### config.mk
export PLATFORM = asap7
export DESIGN_NAME = instr_fetch_unit
export DESIGN_NICKNAME = d
export VERILOG_FILES = /design/src/rtl/instr_fetch_unit.sv
export SDC_FILE = /design/constraint.sdc
export NUM_CORES = 1
export LEC_CHECK = 0
export BUFFER_PORTS_ARGS = -buffer_cell BUFx4_ASAP7_75t_R
export CAP_MARGIN = 20
export CELL_PAD_IN_SITES_DETAIL_PLACEMENT = 1
export CELL_PAD_IN_SITES_GLOBAL_PLACEMENT = 2
export CORE_MARGIN = 1.5
export CORE_UTILIZATION = 29
export CORNER = BC
export DETAILED_ROUTE_END_ITERATION = 16
export PLACE_DENSITY = 0.82
export SYNTH_ARGS = -nofsm -noshare
export SYNTH_HDL_FRONTEND = slang
export SYNTH_SLANG_ARGS = --single-unit
### constraint.sdc
# times in ps, capacitances in fF
create_clock -name clk -period 360 [get_ports clk]
set_input_delay 18 -clock clk [delete_from_list [all_inputs] [get_ports clk]]
set_output_delay 18 -clock clk [all_outputs]
set_load 0.5 [all_outputs]
### src/rtl/instr_fetch_unit.sv
// instr_fetch_unit: fetch stage and PC owner.
// Walks RESET -> FETCH -> EXEC -> FETCH ..., retiring one instruction per EXEC exit,
// and parks in HALT when the selected next PC is not word aligned.
module instr_fetch_unit #(
    parameter int              XLEN     = 32,
    parameter logic [XLEN-1:0] RESET_PC = '0
) (
    input  logic            clk,
    input  logic            rst,
    input  logic [1:0]      PCsrc,
    input  logic [XLEN-1:0] ImmExt,
    input  logic [XLEN-1:0] ALUResult,
    input  logic            stall_in,
    output logic            imem_req,
    output logic [XLEN-1:0] imem_addr,
    input  logic            imem_rvalid,
    input  logic [31:0]     imem_rdata,
    output logic [31:0]     Instr,
    output logic [6:0]      op,
    output logic [XLEN-1:0] PC,
    output logic [XLEN-1:0] PCPlus4,
    output logic            instr_valid,
    output logic [31:0]     instret,
    output logic            fetch_fault
);

    typedef enum logic [1:0] {S_RESET, S_FETCH, S_EXEC, S_HALT} state_t;

    state_t          state;
    logic [XLEN-1:0] next_pc;

    // PC only changes on retire, so the fetch address is simply the PC register
    assign imem_addr = PC;
    assign op        = Instr[6:0];
    assign PCPlus4   = PC + XLEN'(4);

    // Next-PC select; jump targets drop bit 0 so only bit 1 can misalign them
    always_comb begin
        next_pc = PC + XLEN'(4);
        case (PCsrc)
            2'b01:   next_pc = PC + ImmExt;
            2'b10:   next_pc = {ALUResult[XLEN-1:1], 1'b0};
            default: next_pc = PC + XLEN'(4);
        endcase
    end

    // Fetch/execute FSM with registered handshake and valid outputs
    always_ff @(posedge clk) begin
        if (rst) begin
            state       <= S_RESET;
            PC          <= RESET_PC;
            Instr       <= '0;
            imem_req    <= 1'b0;
            instr_valid <= 1'b0;
            instret     <= '0;
            fetch_fault <= 1'b0;
        end else begin
            case (state)
                S_RESET: begin
                    state    <= S_FETCH;
                    imem_req <= 1'b1;
                end
                S_FETCH: begin
                    if (imem_rvalid) begin
                        Instr       <= imem_rdata;
                        state       <= S_EXEC;
                        imem_req    <= 1'b0;
                        instr_valid <= 1'b1;
                    end
                end
                S_EXEC: begin
                    if (!stall_in) begin
                        instret     <= instret + 32'd1;
                        instr_valid <= 1'b0;
                        if (next_pc[1:0] != 2'b00) begin
                            fetch_fault <= 1'b1;
                            state       <= S_HALT;
                        end else begin
                            PC       <= next_pc;
                            state    <= S_FETCH;
                            imem_req <= 1'b1;
                        end
                    end
                end
                S_HALT: begin
                    imem_req    <= 1'b0;
                    instr_valid <= 1'b0;
                end
                default: state <= S_RESET;
            endcase
        end
    end

endmodule

[Yosys cells after proc, flatten, opt, wreduce, memory -nomap -nowiden]
Cells that the tools add are included.
Operators by class
  bitwise operators: 2
  reduce and logical (&&, ||, !) cells: 11
  eq/ne operators: 8
  add/sub/neg operators: 3
  mux-type cells: 12
Operators by type and width (number)
  32-bit case mux with 2 select lines: 1
  32-bit by 1-bit adder with 32-bit output (second input constant): 1
  32-bit by 3-bit adder with 32-bit output (second input constant): 1
  32-bit adder: 1
  3-bit AND reduction: 5
  2-bit equality test (second input constant): 3
  2-bit two-way mux: 3
  2-bit != test (second input constant): 3
  2-bit case mux with 3 select lines: 1
  3-bit nonzero test: 2
  1-bit two-way mux: 5
  2-bit by 1-bit equality test with 1-bit output (second input constant): 2
  1-bit case mux with 4 select lines: 1
  2-bit AND reduction: 2
  1-bit case mux with 3 select lines: 1
  2-bit zero test: 1
  1-bit inverter: 2
  2-bit nonzero test: 1
Word-level totals
  bits of input ports: 102
  flip-flop bits (word level): 101

[Logic depth before layout (Yosys ltp)]
Gate-level depths: netlist (run 1).
  depth in word-level cells: 6
  mapped depth: 12
  gate-level depth less buffers: 12

[Worst setup path after synthesis (run 1)]
OpenSTA, ideal clock, no wires.
  path kind: reg2reg
  from: register instret[1]
  to: register instret[30]
  clock period less this slack: 362.5 ps
  data arrival time: 347.6 ps
  stages on the path, launching flop included: 11
  path slack: -2.5 ps
  path buffers: 1
  path through: DFFHQNx1 -> OR3x1 -> OR5x1 -> OR5x1 -> OR5x1 -> OR4x1 -> OR3x1 -> BUFx6f -> OR3x1 -> XNOR2x2 -> AND2x4
Between the ends
  word-level cells in the longest chain between the ends: 1
Ends and longest elaborated chain
  from (decl): RTL line 23  | output logic [31:0] instret,
  from (signal assigned): RTL line 73  | instret <= instret + 32'd1;
  32-bit by 1-bit adder with 32-bit output: RTL line 73
Every way passes these cells.
A chain may end at the register's enable or synchronous reset.

[Worst setup path after layout (run 1)]
  from: register PC[17]
  to: output port PCPlus4[31]
Between the ends
  word-level cells in the longest chain between the ends: 1
Ends and longest elaborated chain
  from (decl): RTL line 20  | output logic [XLEN-1:0] PC,
  from (signal assigned): RTL line 79  | PC <= next_pc;
  32-bit by 3-bit adder with 32-bit output: RTL line 35  | assign PCPlus4 = PC + XLEN'(4);
  to (decl): RTL line 21  | output logic [XLEN-1:0] PCPlus4,
Every way passes these cells.

==> results of run 1 <==
## routing by layer
metal  GRT usage  vias to the layer above  wire length [um]
M1             -                     3928                 -
M2         0.189                     5573              1500
M3         0.159                      601              1690
M4        0.0378                      141               408
M5        0.0236                        0               158
M6             0                        0                 0
M7             0                        -                 0
## cells by family (layout without fill, tap and decap cells)
| family | count (synthesis) | in the layout | share of synthesized area |
|---|---|---|---|
| and+or+nand+nor | 301 | 301 | 0.237 |
| AOI/OAI and AO/OA | 261 | 261 | 0.264 |
| buffers and inverters | 201 | 511 | 0.0979 |
| DFF | 101 | 101 | 0.256 |
| xor gates and xnor gates | 91 | 91 | 0.127 |
| adders and majority gates | 16 | 16 | 0.0189 |
## sequential cells by signal (all words and copies together) (netlist names)
name,cells
PC,32
fetch_fault,1
state,2
instret,32
instr_valid,1
Instr,32
imem_req,1
## timing repair
item / in CTS / in global routing
resized for setup: 2 / 1
setup endpoints to repair: 6 / 3
hold endpoints to repair: 49 / 1
pin swaps: 4 / 7
setup buffers: 6 / 2
hold buffers: 74 / 1
## power groups by stage
stage	Sequential (mW)	Clock (mW)	Combinational [mW]
after detailed placement	0.478	0	0.312
final	0.460	0.321	0.330
after floorplan	0.475	0	0.198
after CTS	0.460	0.327	0.332
after global placement	0.478	0	0.311
after global routing	0.462	0.337	0.346
## per-stage QoR
step / worst slack [ps] / utilization / instances / power (mW)
6_report: 10.3 / 0.389 / 1427 / 1.11
5_1_grt: 1.40 / 0.389 / 1427 / 1.15
4_1_cts: 1.63 / 0.388 / 1424 / 1.12
3_5_place_dp: 16.2 / 0.365 / 1328 / 0.790
3_3_place_gp: 20.7 / 0.365 / 1328 / 0.789
2_1_floorplan: 2.18 / - / 971 / 0.673
## worst max-delay path, stage by stage, from the launching register on
cell and delay (ps):
DFFHQNx2_ASAP7_75t_R 46, OR4x1_ASAP7_75t_R 28, OR5x1_ASAP7_75t_R 42, OR3x2_ASAP7_75t_R 33, OR4x1_ASAP7_75t_R 29, OR4x1_ASAP7_75t_R 34
OR3x1_ASAP7_75t_R 25, XNOR2x2_ASAP7_75t_R 23, BUFx4f_ASAP7_75t_R 13
## final cells by class
cell class,count,area [sq um]
clock buffers,12,1.82
multi-input cells,669,74.5
inverters,118,5.18
fillers,2425,239
repair buffers,377,35.9
well taps,146,4.26
clock inverters,4,1.12
flip-flops and latches,101,29.5
## path summary, 6_finish.rpt
check,cells past startpoint,to,slack [ps],startpoint
worst max-delay path,8,PCPlus4[31],10,PC[17]
worst min-delay path,5,PC[17],9,ALUResult[17]
worst min register to register,2,instret[24],47,instret[23]
worst max register to register,9,instret[30],16,instret[2]
## cell usage in the layout, fill, tap and decap left out, types with 3 or more instances in the layout
cell and instances:
AND2x2_ASAP7_75t_R 75, AND3x1_ASAP7_75t_R 42, AND4x1_ASAP7_75t_R 5, AND5x1_ASAP7_75t_R 3, AO21x1_ASAP7_75t_R 72, AO221x1_ASAP7_75t_R 26, AO22x1_ASAP7_75t_R 8, AO32x1_ASAP7_75t_R 8
AOI211x1_ASAP7_75t_R 8, AOI21x1_ASAP7_75t_R 8, BUFx2_ASAP7_75t_R 75, BUFx3_ASAP7_75t_R 31, BUFx4_ASAP7_75t_R 278, DFFHQNx1_ASAP7_75t_R 100, INVx1_ASAP7_75t_R 117, MAJx2_ASAP7_75t_R 15
NAND2x1_ASAP7_75t_R 62, NAND3x1_ASAP7_75t_R 3, NOR2x1_ASAP7_75t_R 14, OA211x2_ASAP7_75t_R 69, OA21x2_ASAP7_75t_R 30, OA31x2_ASAP7_75t_R 3, OAI21x1_ASAP7_75t_R 19, OR2x2_ASAP7_75t_R 35
OR3x1_ASAP7_75t_R 36, OR4x1_ASAP7_75t_R 12, OR5x1_ASAP7_75t_R 9, XNOR2x2_ASAP7_75t_R 73, XOR2x2_ASAP7_75t_R 17
==> impl_metrics.prom, run 1 <==
# TYPE chip_impl_metric gauge
chip_impl_metric{name="dr.pass1.iters",unit=""} 4
chip_impl_info{name="hold_crit_class",value="input pin to flip-flop"} 1
chip_impl_metric{name="timing.max_cap.violations",unit=""} 0
chip_impl_metric{name="ctsLongestPathBuffers",unit=""} 2
chip_impl_metric{name="numCtsBuffers",unit=""} 9
chip_impl_metric{name="die_ht",unit="um"} 22.9
chip_impl_metric{name="post_synth_instance_area",unit="sq um"} 115
chip_impl_metric{name="netlist.area_leader.share",unit=""} 0.256
chip_impl_metric{name="clock_sink_count",unit=""} 101
chip_impl_metric{name="wl_per_cell",unit="um"} 2.63
chip_impl_metric{name="floorplan.io_pins",unit=""} 272
chip_impl_metric{name="synth.avg_cell_area",unit="sq um"} 0.119
chip_impl_metric{name="hold_violations",unit=""} 0
chip_impl_metric{name="slew_violations",unit=""} 0
chip_impl_metric{name="drc",unit=""} 0
chip_impl_info{name="synth_top_cells_by_area",value="DFFHQNx1_ASAP7_75t_R (26%), XNOR2x2_ASAP7_75t_R (10%), OA211x2_ASAP7_75t_R (7.0%), AND2x2_ASAP7_75t_R (5.7%), AO21x1_ASAP7_75t_R (5.5%)"} 1
chip_impl_info{name="yosysTopAreaCell",value="DFFHQNx1_ASAP7_75t_R"} 1
chip_impl_info{name="start_kind",value="flip-flop"} 1
chip_impl_metric{name="totalWireLength",unit="um"} 3760
chip_impl_info{name="grt_setup_unrepaired",value="no"} 1
chip_impl_metric{name="antenna_left",unit=""} 0
chip_impl_metric{name="area_growth",unit="%"} 32.1
chip_impl_metric{name="post_route_cells_drive_above_1_share",unit=""} 0.564
chip_impl_metric{name="power_leakage",unit="nW"} 112
chip_impl_metric{name="switching_power",unit="mW"} 0.324
chip_impl_metric{name="drt-initial-drc-count",unit=""} 207
chip_impl_metric{name="timing.slew.headroom",unit=""} 0.632
chip_impl_metric{name="grt_overflow",unit=""} 0
chip_impl_metric{name="design_area",unit="sq um"} 152
chip_impl_metric{name="place_congestion",unit=""} 0.573
chip_impl_metric{name="synthesis.instances",unit=""} 971
chip_impl_metric{name="placementRows",unit=""} 73
chip_impl_metric{name="placedInstanceArea",unit="sq um"} 143
chip_impl_metric{name="fin_crit_sh",unit=""} 0.971
chip_impl_metric{name="synthArstFlopShare",unit=""} 0
chip_impl_metric{name="core_area",unit="sq um"} 392
chip_impl_metric{name="clock.fmax",unit="MHz"} 2860
chip_impl_info{name="yosys.cell_count.top_type",value="INVx1_ASAP7_75t_R"} 1
chip_impl_metric{name="cp.arrival",unit="ps"} 332
chip_impl_metric{name="p_seq_frac",unit=""} 0.414
chip_impl_metric{name="worstPathRequired",unit="ps"} 342
chip_impl_metric{name="pwr-share-comb",unit=""} 0.297
chip_impl_metric{name="via_to_cell_ratio",unit=""} 7.18
chip_impl_metric{name="yosysWarnings",unit=""} 1
chip_impl_metric{name="p_sw_frac",unit=""} 0.291
chip_impl_metric{name="internal_power",unit="mW"} 0.788
chip_impl_metric{name="worst_pin_slew",unit="ps"} 118
chip_impl_metric{name="htree_levels",unit=""} 3
chip_impl_info{name="status",value="finished, final reports clean"} 1
chip_impl_metric{name="hold_slack",unit="ps"} 8.91
chip_impl_metric{name="initial_core_util",unit=""} 0.294
chip_impl_info{name="dominantRegCellSynth",value="DFFHQNx1_ASAP7_75t_R"} 1
chip_impl_metric{name="io_buffer_count",unit=""} 270
chip_impl_metric{name="grt_first_pass_wirelength",unit="um"} 5570
chip_impl_metric{name="largest_net_degree_at_the_start_of_global_routing",unit=""} 45
chip_impl_metric{name="via_count_of_the_first_global_routing_pass",unit=""} 9617
chip_impl_metric{name="nNetsFinal",unit=""} 1379
chip_impl_metric{name="via_count",unit=""} 10243
chip_impl_metric{name="setup_violations",unit=""} 0
chip_impl_metric{name="period_needed",unit="ps"} 350
chip_impl_metric{name="mappedNetlistNets",unit=""} 1074
chip_impl_metric{name="insertedDiodeCount",unit=""} 0
chip_impl_metric{name="cellPowerDensity",unit="mW/mm^2"} 7300
chip_impl_metric{name="skew",unit="ps"} 6.25
chip_impl_metric{name="peakVddDrop",unit="V"} 0.00291
chip_impl_metric{name="insertion_delay",unit="ps"} 55
chip_impl_metric{name="netlist-cell-type-count",unit=""} 40
chip_impl_info{name="timing.setup.critical_path_class",value="flip-flop to output port"} 1
chip_impl_info{name="synth_common_cells",value="INVx1_ASAP7_75t_R (118), DFFHQNx1_ASAP7_75t_R (101), BUFx2_ASAP7_75t_R (82), AND2x2_ASAP7_75t_R (75), XNOR2x2_ASAP7_75t_R (73)"} 1
chip_impl_metric{name="die_area",unit="sq um"} 526
chip_impl_metric{name="final.setup.tns",unit="ps"} 0
chip_impl_metric{name="die_width",unit="um"} 22.9
chip_impl_metric{name="power.clock.fraction",unit=""} 0.289
chip_impl_metric{name="ys_seq_elements",unit=""} 101
chip_impl_metric{name="seq_area_frac_synth",unit=""} 0.256
chip_impl_metric{name="worstPathMaxFanout",unit=""} 4
chip_impl_metric{name="path_clk_slew",unit="ps"} 29
chip_impl_info{name="tritoncts",value="done"} 1
chip_impl_metric{name="dp_hpwl",unit="um"} 2950
chip_impl_info{name="clk_root_buffer_cell",value="BUFx4_ASAP7_75t_R"} 1
chip_impl_info{name="element_type_at_the_critical_path_end",value="output port"} 1
chip_impl_metric{name="overall_fraction_of_global_route_tracks_in_use",unit=""} 0.0836
(Power assumes the default switching activity.)
==> run 2, diff against run 1 <==
--- a/config.mk
+++ b/config.mk
@@ -13,7 +13,7 @@
 export CORE_UTILIZATION = 29
 export CORNER = BC
 export DETAILED_ROUTE_END_ITERATION = 16
-export PLACE_DENSITY = 0.82
+export PLACE_DENSITY_LB_ADDON = 0.1
 export SYNTH_ARGS = -nofsm -noshare
 export SYNTH_HDL_FRONTEND = slang
 export SYNTH_SLANG_ARGS = --single-unit
==> run 2 against run 1 <==
Setup slack better by 3.8 ps. Die area unchanged. Global-route usage up 0.42 points. Hold slack worse by 0.97 ps. Cell count barely moved. Sequential share of layout area up 0.17 points. Wire length is 4.3% higher. Critical path depth is the same. Power is 5.0% lower.
==> impl_metrics.prom, run 2 (same netlist as run 1, synthesis figures left out) <==
# TYPE chip_impl_metric gauge
chip_impl_info{name="status",value="finished, final reports clean"} 1
chip_impl_metric{name="initial_core_util",unit=""} 0.294
chip_impl_metric{name="io_buffer_count",unit=""} 270
chip_impl_metric{name="worstPathRequired",unit="ps"} 342
chip_impl_metric{name="cellPowerDensity",unit="mW/mm^2"} 6990
chip_impl_metric{name="timing.slew.headroom",unit=""} 0.496
chip_impl_metric{name="path_clk_slew",unit="ps"} 23
chip_impl_metric{name="worst_pin_slew",unit="ps"} 161
chip_impl_info{name="final_common_cell",value="BUFx4_ASAP7_75t_R"} 1
chip_impl_metric{name="p_sw_frac",unit=""} 0.298
chip_impl_metric{name="insertion_delay",unit="ps"} 53
chip_impl_info{name="timing.setup.critical_path_class",value="flip-flop to output port"} 1
chip_impl_metric{name="numCtsBuffers",unit=""} 9
chip_impl_metric{name="drt-initial-drc-count",unit=""} 141
chip_impl_metric{name="die_ht",unit="um"} 22.9
chip_impl_metric{name="internal_power",unit="mW"} 0.741
chip_impl_metric{name="floorplan.io_pins",unit=""} 272
chip_impl_metric{name="place_congestion",unit=""} 0.556
chip_impl_metric{name="switching_power",unit="mW"} 0.315
chip_impl_metric{name="m4_wirelength",unit="um"} 288
chip_impl_metric{name="m3WireLength",unit="um"} 1840
chip_impl_metric{name="power_leakage",unit="nW"} 112
chip_impl_metric{name="pwr-share-comb",unit=""} 0.314
chip_impl_metric{name="nNetsFinal",unit=""} 1379
chip_impl_metric{name="drc",unit=""} 0
chip_impl_metric{name="largest_net_degree_at_the_start_of_global_routing",unit=""} 65
chip_impl_info{name="layout_common_cells",value="BUFx4_ASAP7_75t_R (279), INVx1_ASAP7_75t_R (117), DFFHQNx1_ASAP7_75t_R (98)"} 1
chip_impl_metric{name="post_route_cells_drive_above_1_share",unit=""} 0.565
chip_impl_metric{name="placementRows",unit=""} 73
chip_impl_info{name="element_type_at_the_critical_path_end",value="output port"} 1
chip_impl_info{name="clk_root_buffer_cell",value="BUFx4_ASAP7_75t_R"} 1
chip_impl_metric{name="overall_fraction_of_global_route_tracks_in_use",unit=""} 0.0878
chip_impl_metric{name="timing.max_cap.violations",unit=""} 0
chip_impl_metric{name="skew",unit="ps"} 4.28
chip_impl_metric{name="cp.arrival",unit="ps"} 328
chip_impl_metric{name="hold_violations",unit=""} 0
chip_impl_info{name="tritoncts",value="done"} 1
chip_impl_metric{name="report.power.total",unit="mW"} 1.06
chip_impl_metric{name="ctsLongestPathBuffers",unit=""} 2
chip_impl_metric{name="dp_hpwl",unit="um"} 3080
chip_impl_metric{name="htree_levels",unit=""} 3
chip_impl_metric{name="period_needed",unit="ps"} 346
chip_impl_metric{name="die_area",unit="sq um"} 526
chip_impl_metric{name="grt_overflow",unit=""} 0
chip_impl_metric{name="clock.fmax",unit="MHz"} 2890
chip_impl_metric{name="finish.utilization",unit=""} 0.386
chip_impl_info{name="grt_setup_unrepaired",value="no"} 1
chip_impl_metric{name="dr.pass1.iters",unit=""} 4
chip_impl_metric{name="die_width",unit="um"} 22.9
chip_impl_metric{name="setup_violations",unit=""} 0
chip_impl_metric{name="insertedDiodeCount",unit=""} 0
chip_impl_metric{name="filler_cell_count",unit=""} 2479
chip_impl_info{name="start_kind",value="flip-flop"} 1
chip_impl_metric{name="hold_slack",unit="ps"} 7.95
chip_impl_metric{name="totalWireLength",unit="um"} 3920
chip_impl_metric{name="via_count",unit=""} 10124
chip_impl_metric{name="wl_per_cell",unit="um"} 2.75
chip_impl_metric{name="peakVddDrop",unit="V"} 0.00254
chip_impl_metric{name="grt_first_pass_wirelength",unit="um"} 5760
chip_impl_metric{name="via_to_cell_ratio",unit=""} 7.10
chip_impl_metric{name="fin_crit_sh",unit=""} 0.961
chip_impl_metric{name="power.clock.fraction",unit=""} 0.251
chip_impl_metric{name="via_count_of_the_first_global_routing_pass",unit=""} 9809
chip_impl_metric{name="antenna_left",unit=""} 0
chip_impl_metric{name="p_seq_frac",unit=""} 0.436
chip_impl_metric{name="worstPathMaxFanout",unit=""} 3
chip_impl_metric{name="final.setup.tns",unit="ps"} 0
chip_impl_metric{name="slew_violations",unit=""} 0
chip_impl_metric{name="clock_sink_count",unit=""} 101
chip_impl_metric{name="area_growth",unit="%"} 31.1
chip_impl_info{name="layout_top_registers",value="Instr: 32 flops, PC: 32 flops, instret: 32 flops"} 1
chip_impl_metric{name="wirelength_m2",unit="um"} 1610
chip_impl_info{name="hold_crit_class",value="input pin to flip-flop"} 1
chip_impl_metric{name="core_area",unit="sq um"} 392
-- run 2: cell types whose count changed in the layout (fill, tap and decap cells not counted), moves of 2 or more --
cell / before / now
DFFHQNx1_ASAP7_75t_R: 100 / 98
INVx6_ASAP7_75t_R: 0 / 2
BUFx3_ASAP7_75t_R: 31 / 29
DFFHQNx2_ASAP7_75t_R: 1 / 3
CKINVDCx6p67_ASAP7_75t_R: 2 / 0
-- run 2: path summary, 6_finish.rpt --
kind,from,to,slack (ps),cells after the start
worst max-delay path,PC[2],PCPlus4[31],14,8
worst min-delay path,stall_in,state[0],8,4
worst max register to register,instret[2],instret[30],20,9
worst min register to register,PC[1],PC[1],46,2
-- run 2: stage by stage --
step	cell area (sq um)	std cells	setup slack [ps]
final	151	1426	14.1
after global routing	151	1426	0.766
after floorplan	115	971	2.18
after CTS	151	1426	5.67
after global placement	143	1326	20.4
after detailed placement	143	1326	17.6
-- run 2: power groups by stage --
stage	clock network [mW]	logic [mW]	registers, mW
2_1_floorplan	0	0.198	0.475
3_3_place_gp	0	0.313	0.478
3_5_place_dp	0	0.312	0.478
4_1_cts	0.271	0.334	0.460
5_1_grt	0.283	0.347	0.462
6_report	0.265	0.331	0.460
-- run 2: cell type report --
class	instances	area (sq um)	area share
flip-flops and latches	101	29.5	0.195
repair buffers	377	35.9	0.238
multi-input cells	669	74.5	0.493
well taps	146	4.26	0.0282
clock inverters	3	0.335	0.00222
clock buffers	12	1.39	0.00917
inverters	118	5.18	0.0343
-- run 2: routing by layer --
| layer | global-route usage | vias up | share of wire |
|---|---|---|---|
| M1 | - | 3926 | - |
| M2 | 0.193 | 5539 | 0.41 |
| M3 | 0.174 | 499 | 0.47 |
| M4 | 0.0284 | 160 | 0.073 |
| M5 | 0.0319 | 0 | 0.048 |
| M6 | 0 | 0 | 0 |
| M7 | 0 | - | 0 |
-- run 2: repair_timing --
action                                  CTS  global route
gates resized for setup                   3             0
endpoints found under the hold margin    49             0
pin swaps                                 2             1
hold buffers                             76             0
endpoints found under the setup margin    5             1
setup buffers                             9             0
-- run 2: critical path, cell delays in order (launching register included) --
cell	delay [ps]
DFFHQNx1_ASAP7_75t_R	41
OR5x1_ASAP7_75t_R	39
OR5x1_ASAP7_75t_R	36
OR3x1_ASAP7_75t_R	28
OR4x1_ASAP7_75t_R	31
OR4x1_ASAP7_75t_R	34
OR3x1_ASAP7_75t_R	24
XNOR2x2_ASAP7_75t_R	22
BUFx4_ASAP7_75t_R	18
==> run 3, diff against run 2 <==
--- a/config.mk
+++ b/config.mk
@@ -5,12 +5,13 @@
 export SDC_FILE = /design/constraint.sdc
 export NUM_CORES = 1
 export LEC_CHECK = 0
+export ABC_AREA = 1
 export BUFFER_PORTS_ARGS = -buffer_cell BUFx4_ASAP7_75t_R
 export CAP_MARGIN = 20
 export CELL_PAD_IN_SITES_DETAIL_PLACEMENT = 1
 export CELL_PAD_IN_SITES_GLOBAL_PLACEMENT = 2
 export CORE_MARGIN = 1.5
-export CORE_UTILIZATION = 29
+export CORE_UTILIZATION = 30
 export CORNER = BC
 export DETAILED_ROUTE_END_ITERATION = 16
 export PLACE_DENSITY_LB_ADDON = 0.1
==> run 3 against run 2 <==
Power rose by 14%. Setup slack improved by 9.7 ps. Register-to-register slack improved by 47 ps. Critical path type unchanged.
==> impl_metrics.prom, run 3 <==
# TYPE chip_impl_metric gauge
chip_impl_metric{name="placementRows",unit=""} 75
chip_impl_metric{name="area_growth",unit="%"} 29.6
chip_impl_metric{name="timing.slew.headroom",unit=""} 0.447
chip_impl_metric{name="seq_area_frac_synth",unit=""} 0.231
chip_impl_metric{name="ctsLongestPathBuffers",unit=""} 2
chip_impl_metric{name="via_count_of_the_first_global_routing_pass",unit=""} 10503
chip_impl_metric{name="post_synth_instance_area",unit="sq um"} 128
chip_impl_info{name="synth_top_cells_by_area",value="DFFHQNx1_ASAP7_75t_R (23%), AOI21x1_ASAP7_75t_R (9.7%), AO21x1_ASAP7_75t_R (7.9%), NAND2x1_ASAP7_75t_R (6.4%), NOR2x1_ASAP7_75t_R (6.4%)"} 1
chip_impl_metric{name="m3WireLength",unit="um"} 1860
chip_impl_metric{name="synthArstFlopShare",unit=""} 0
chip_impl_info{name="layout_top_registers",value="Instr: 32 flops, PC: 32 flops, instret: 32 flops"} 1
chip_impl_metric{name="cp.arrival",unit="ps"} 318
chip_impl_info{name="hold_crit_class",value="input pin to flip-flop"} 1
chip_impl_metric{name="hold_slack",unit="ps"} 4.00
chip_impl_metric{name="setup_violations",unit=""} 0
chip_impl_metric{name="period_needed",unit="ps"} 336
chip_impl_metric{name="peakVddDrop",unit="V"} 0.00415
chip_impl_metric{name="placedInstanceArea",unit="sq um"} 154
chip_impl_metric{name="skew",unit="ps"} 4.91
chip_impl_metric{name="drc",unit=""} 0
chip_impl_metric{name="core_area",unit="sq um"} 417
chip_impl_metric{name="timing.max_cap.violations",unit=""} 0
chip_impl_info{name="start_kind",value="flip-flop"} 1
chip_impl_metric{name="netlist-cell-type-count",unit=""} 34
chip_impl_metric{name="synth_compound_area_frac",unit=""} 0.306
chip_impl_info{name="final_common_cell",value="BUFx4_ASAP7_75t_R"} 1
chip_impl_metric{name="cellPowerDensity",unit="mW/mm^2"} 7310
chip_impl_metric{name="die_width",unit="um"} 23.6
chip_impl_metric{name="path_clk_slew",unit="ps"} 27
chip_impl_info{name="combinational_family_with_the_most_area_after_synthesis",value="compound AO/OA/AOI/OAI gates"} 1
chip_impl_info{name="status",value="finished, final reports clean"} 1
chip_impl_metric{name="place_congestion",unit=""} 0.548
chip_impl_metric{name="final_cells",unit=""} 1614
chip_impl_metric{name="floorplan.io_pins",unit=""} 272
chip_impl_metric{name="wirelength_m2",unit="um"} 1580
chip_impl_metric{name="post_route_cells_drive_above_1_share",unit=""} 0.434
chip_impl_metric{name="nNetsFinal",unit=""} 1562
chip_impl_metric{name="htree_levels",unit=""} 3
chip_impl_metric{name="die_area",unit="sq um"} 558
chip_impl_metric{name="insertedDiodeCount",unit=""} 0
chip_impl_metric{name="synthesis.instances",unit=""} 1147
chip_impl_metric{name="yosysWarnings",unit=""} 1
chip_impl_metric{name="design_area",unit="sq um"} 165
chip_impl_metric{name="power_leakage",unit="nW"} 110
chip_impl_info{name="timing.setup.critical_path_class",value="flip-flop to output port"} 1
chip_impl_info{name="clk_root_buffer_cell",value="BUFx4_ASAP7_75t_R"} 1
chip_impl_metric{name="preCtsSetupSlack",unit="ps"} 71.5
chip_impl_info{name="critical-path-slowest-cell",value="DFFHQNx2_ASAP7_75t_R"} 1
chip_impl_metric{name="placed_cells",unit=""} 1489
chip_impl_metric{name="slew_violations",unit=""} 0
chip_impl_info{name="dominantRegCellSynth",value="DFFHQNx1_ASAP7_75t_R"} 1
chip_impl_metric{name="totalWireLength",unit="um"} 3890
chip_impl_metric{name="final.setup.tns",unit="ps"} 0
chip_impl_metric{name="clock.fmax",unit="MHz"} 2970
chip_impl_metric{name="io_buffer_count",unit=""} 270
chip_impl_metric{name="ys_seq_elements",unit=""} 101
chip_impl_metric{name="worstPathRequired",unit="ps"} 342
chip_impl_metric{name="wl_per_cell",unit="um"} 2.41
chip_impl_info{name="grt_setup_unrepaired",value="no"} 1
chip_impl_metric{name="post_synth_fa_ha_maj_area_fraction",unit=""} 0.00880
chip_impl_metric{name="numCtsBuffers",unit=""} 9
chip_impl_metric{name="insertion_delay",unit="ps"} 56
chip_impl_info{name="yosysTopAreaCell",value="DFFHQNx1_ASAP7_75t_R"} 1
chip_impl_metric{name="dr.pass1.iters",unit=""} 3
chip_impl_metric{name="antenna_left",unit=""} 0
chip_impl_info{name="yosys.cell_count.top_type",value="INVx1_ASAP7_75t_R"} 1
chip_impl_metric{name="yosys.area_share.xor_xnor",unit=""} 0.0855
chip_impl_metric{name="fin_crit_sh",unit=""} 0.934
chip_impl_info{name="element_type_at_the_critical_path_end",value="output port"} 1
chip_impl_metric{name="dp_hpwl",unit="um"} 3130
chip_impl_metric{name="drt-initial-drc-count",unit=""} 139
chip_impl_metric{name="clock_sink_count",unit=""} 101
chip_impl_metric{name="via_to_cell_ratio",unit=""} 6.57
chip_impl_metric{name="hold_violations",unit=""} 0
chip_impl_info{name="cp_cell_sequence",value="NOR2x2, NAND2x2, NOR2x2, NAND2x2, NOR2x2, NAND2x2, NOR2x2, AND2x4, XOR2x2, BUFx4"} 1
chip_impl_metric{name="via_count",unit=""} 10600
chip_impl_info{name="synth_common_cells",value="INVx1_ASAP7_75t_R (176), AO21x1_ASAP7_75t_R (115), AOI21x1_ASAP7_75t_R (106), DFFHQNx1_ASAP7_75t_R (101), NAND2x1_ASAP7_75t_R (94)"} 1
chip_impl_metric{name="postLayoutSetupSlackWorst",unit="ps"} 23.8
chip_impl_metric{name="grt_first_pass_wirelength",unit="um"} 5920
chip_impl_metric{name="grt_overflow",unit=""} 0
chip_impl_metric{name="finish.utilization",unit=""} 0.397
chip_impl_info{name="tritoncts",value="done"} 1
chip_impl_info{name="cp_common_cell",value="NOR2x2_ASAP7_75t_R"} 1
chip_impl_metric{name="die_ht",unit="um"} 23.6
chip_impl_metric{name="synth.avg_cell_area",unit="sq um"} 0.111
chip_impl_metric{name="worst_pin_slew",unit="ps"} 177
chip_impl_metric{name="netlist.area_leader.share",unit=""} 0.231
chip_impl_metric{name="mappedNetlistNets",unit=""} 1250
chip_impl_metric{name="largest_net_degree_at_the_start_of_global_routing",unit=""} 62
chip_impl_metric{name="m4_wirelength",unit="um"} 275
chip_impl_metric{name="post-cts-setup-buffer-count",unit=""} 0
chip_impl_metric{name="initial_core_util",unit=""} 0.306
chip_impl_metric{name="overall_fraction_of_global_route_tracks_in_use",unit=""} 0.0841
chip_impl_metric{name="report.power.total",unit="mW"} 1.21
chip_impl_metric{name="worstPathMaxFanout",unit=""} 8
chip_impl_metric{name="synth_simple_gate_area_share",unit=""} 0.256
chip_impl_metric{name="critical-path-max-stage-delay",unit="ps"} 60
chip_impl_metric{name="filler_cell_count",unit=""} 2770
chip_impl_info{name="layout_common_cells",value="BUFx4_ASAP7_75t_R (279), INVx1_ASAP7_75t_R (176), AO21x1_ASAP7_75t_R (115)"} 1
==> run 3: cell types whose count changed after synthesis, sizes merged, moves of 35 or more <==
| cell | previous run | this run |
|---|---|---|
| OR3 | 38 | 1 |
| XNOR2 | 74 | 26 |
| OA211 | 69 | 34 |
| AOI21 | 8 | 106 |
| INV | 118 | 179 |
| NOR2 | 14 | 99 |
| NAND2 | 62 | 97 |
| AO21 | 72 | 115 |
==> run 3: cells by family (layout without fill, tap and decap cells) <==
group | after synthesis | count (layout)
compound gates | 357 | 357
xor+xnor | 68 | 68
fa+ha+maj | 8 | 8
buf+inv | 265 | 582
flops | 101 | 101
simple gates | 348 | 348
==> run 3: power by group <==
part	leakage (nW)	switching, mW	total (mW)	internal [mW]
Clock	2.32	0.186	0.354	0.168
Sequential	16.6	0.0200	0.469	0.449
Combinational	91.2	0.179	0.385	0.205
==> run 3: path summary, 6_finish.rpt <==
| path | slack (ps) | to | startpoint | depth (start not counted) |
|---|---|---|---|---|
| hold / removal | 4 | PC[18] | ALUResult[18] | 5 |
| hold reg to reg | 43 | instret[1] | instret[1] | 1 |
| setup / recovery | 24 | PCPlus4[30] | PC[2] | 10 |
| setup reg to reg | 67 | PC[16] | PC[1] | 10 |
==> run 3: layout make-up <==
class                      instances  area (sq um)  share of cell area
clock inverter                     4          1.37             0.00829
sequential                       101          29.5               0.178
multi-input combinational        781          83.9               0.507
timing repair buffer             387          36.3               0.220
inverter                         179          7.87              0.0476
tap                              150          4.37              0.0265
clock buffer                      12          2.03              0.0123
==> run 3: per-layer routing <==
metal	global-route usage	vias up	share of wire
M1	-	4322	-
M2	0.181	5667	0.41
M3	0.172	436	0.48
M4	0.0329	173	0.071
M5	0.0227	2	0.044
M6	0	0	0
M7	0	-	0
==> run 3: what timing repair did <==
action / CTS / global route
hold buffers: 109 / 0
endpoints found under the hold margin: 65 / 0
gates resized for setup: 0 / 1
setup endpoints to repair: 0 / 1
==> run 3: worst max-delay path, delay by kind of cell, from the launching register on <==
family / cells / cell delay, ps
xor gates and xnor gates: 1 / 25
buffers and inverters: 1 / 18
DFF: 1 / 60
and+or+nand+nor: 8 / 148
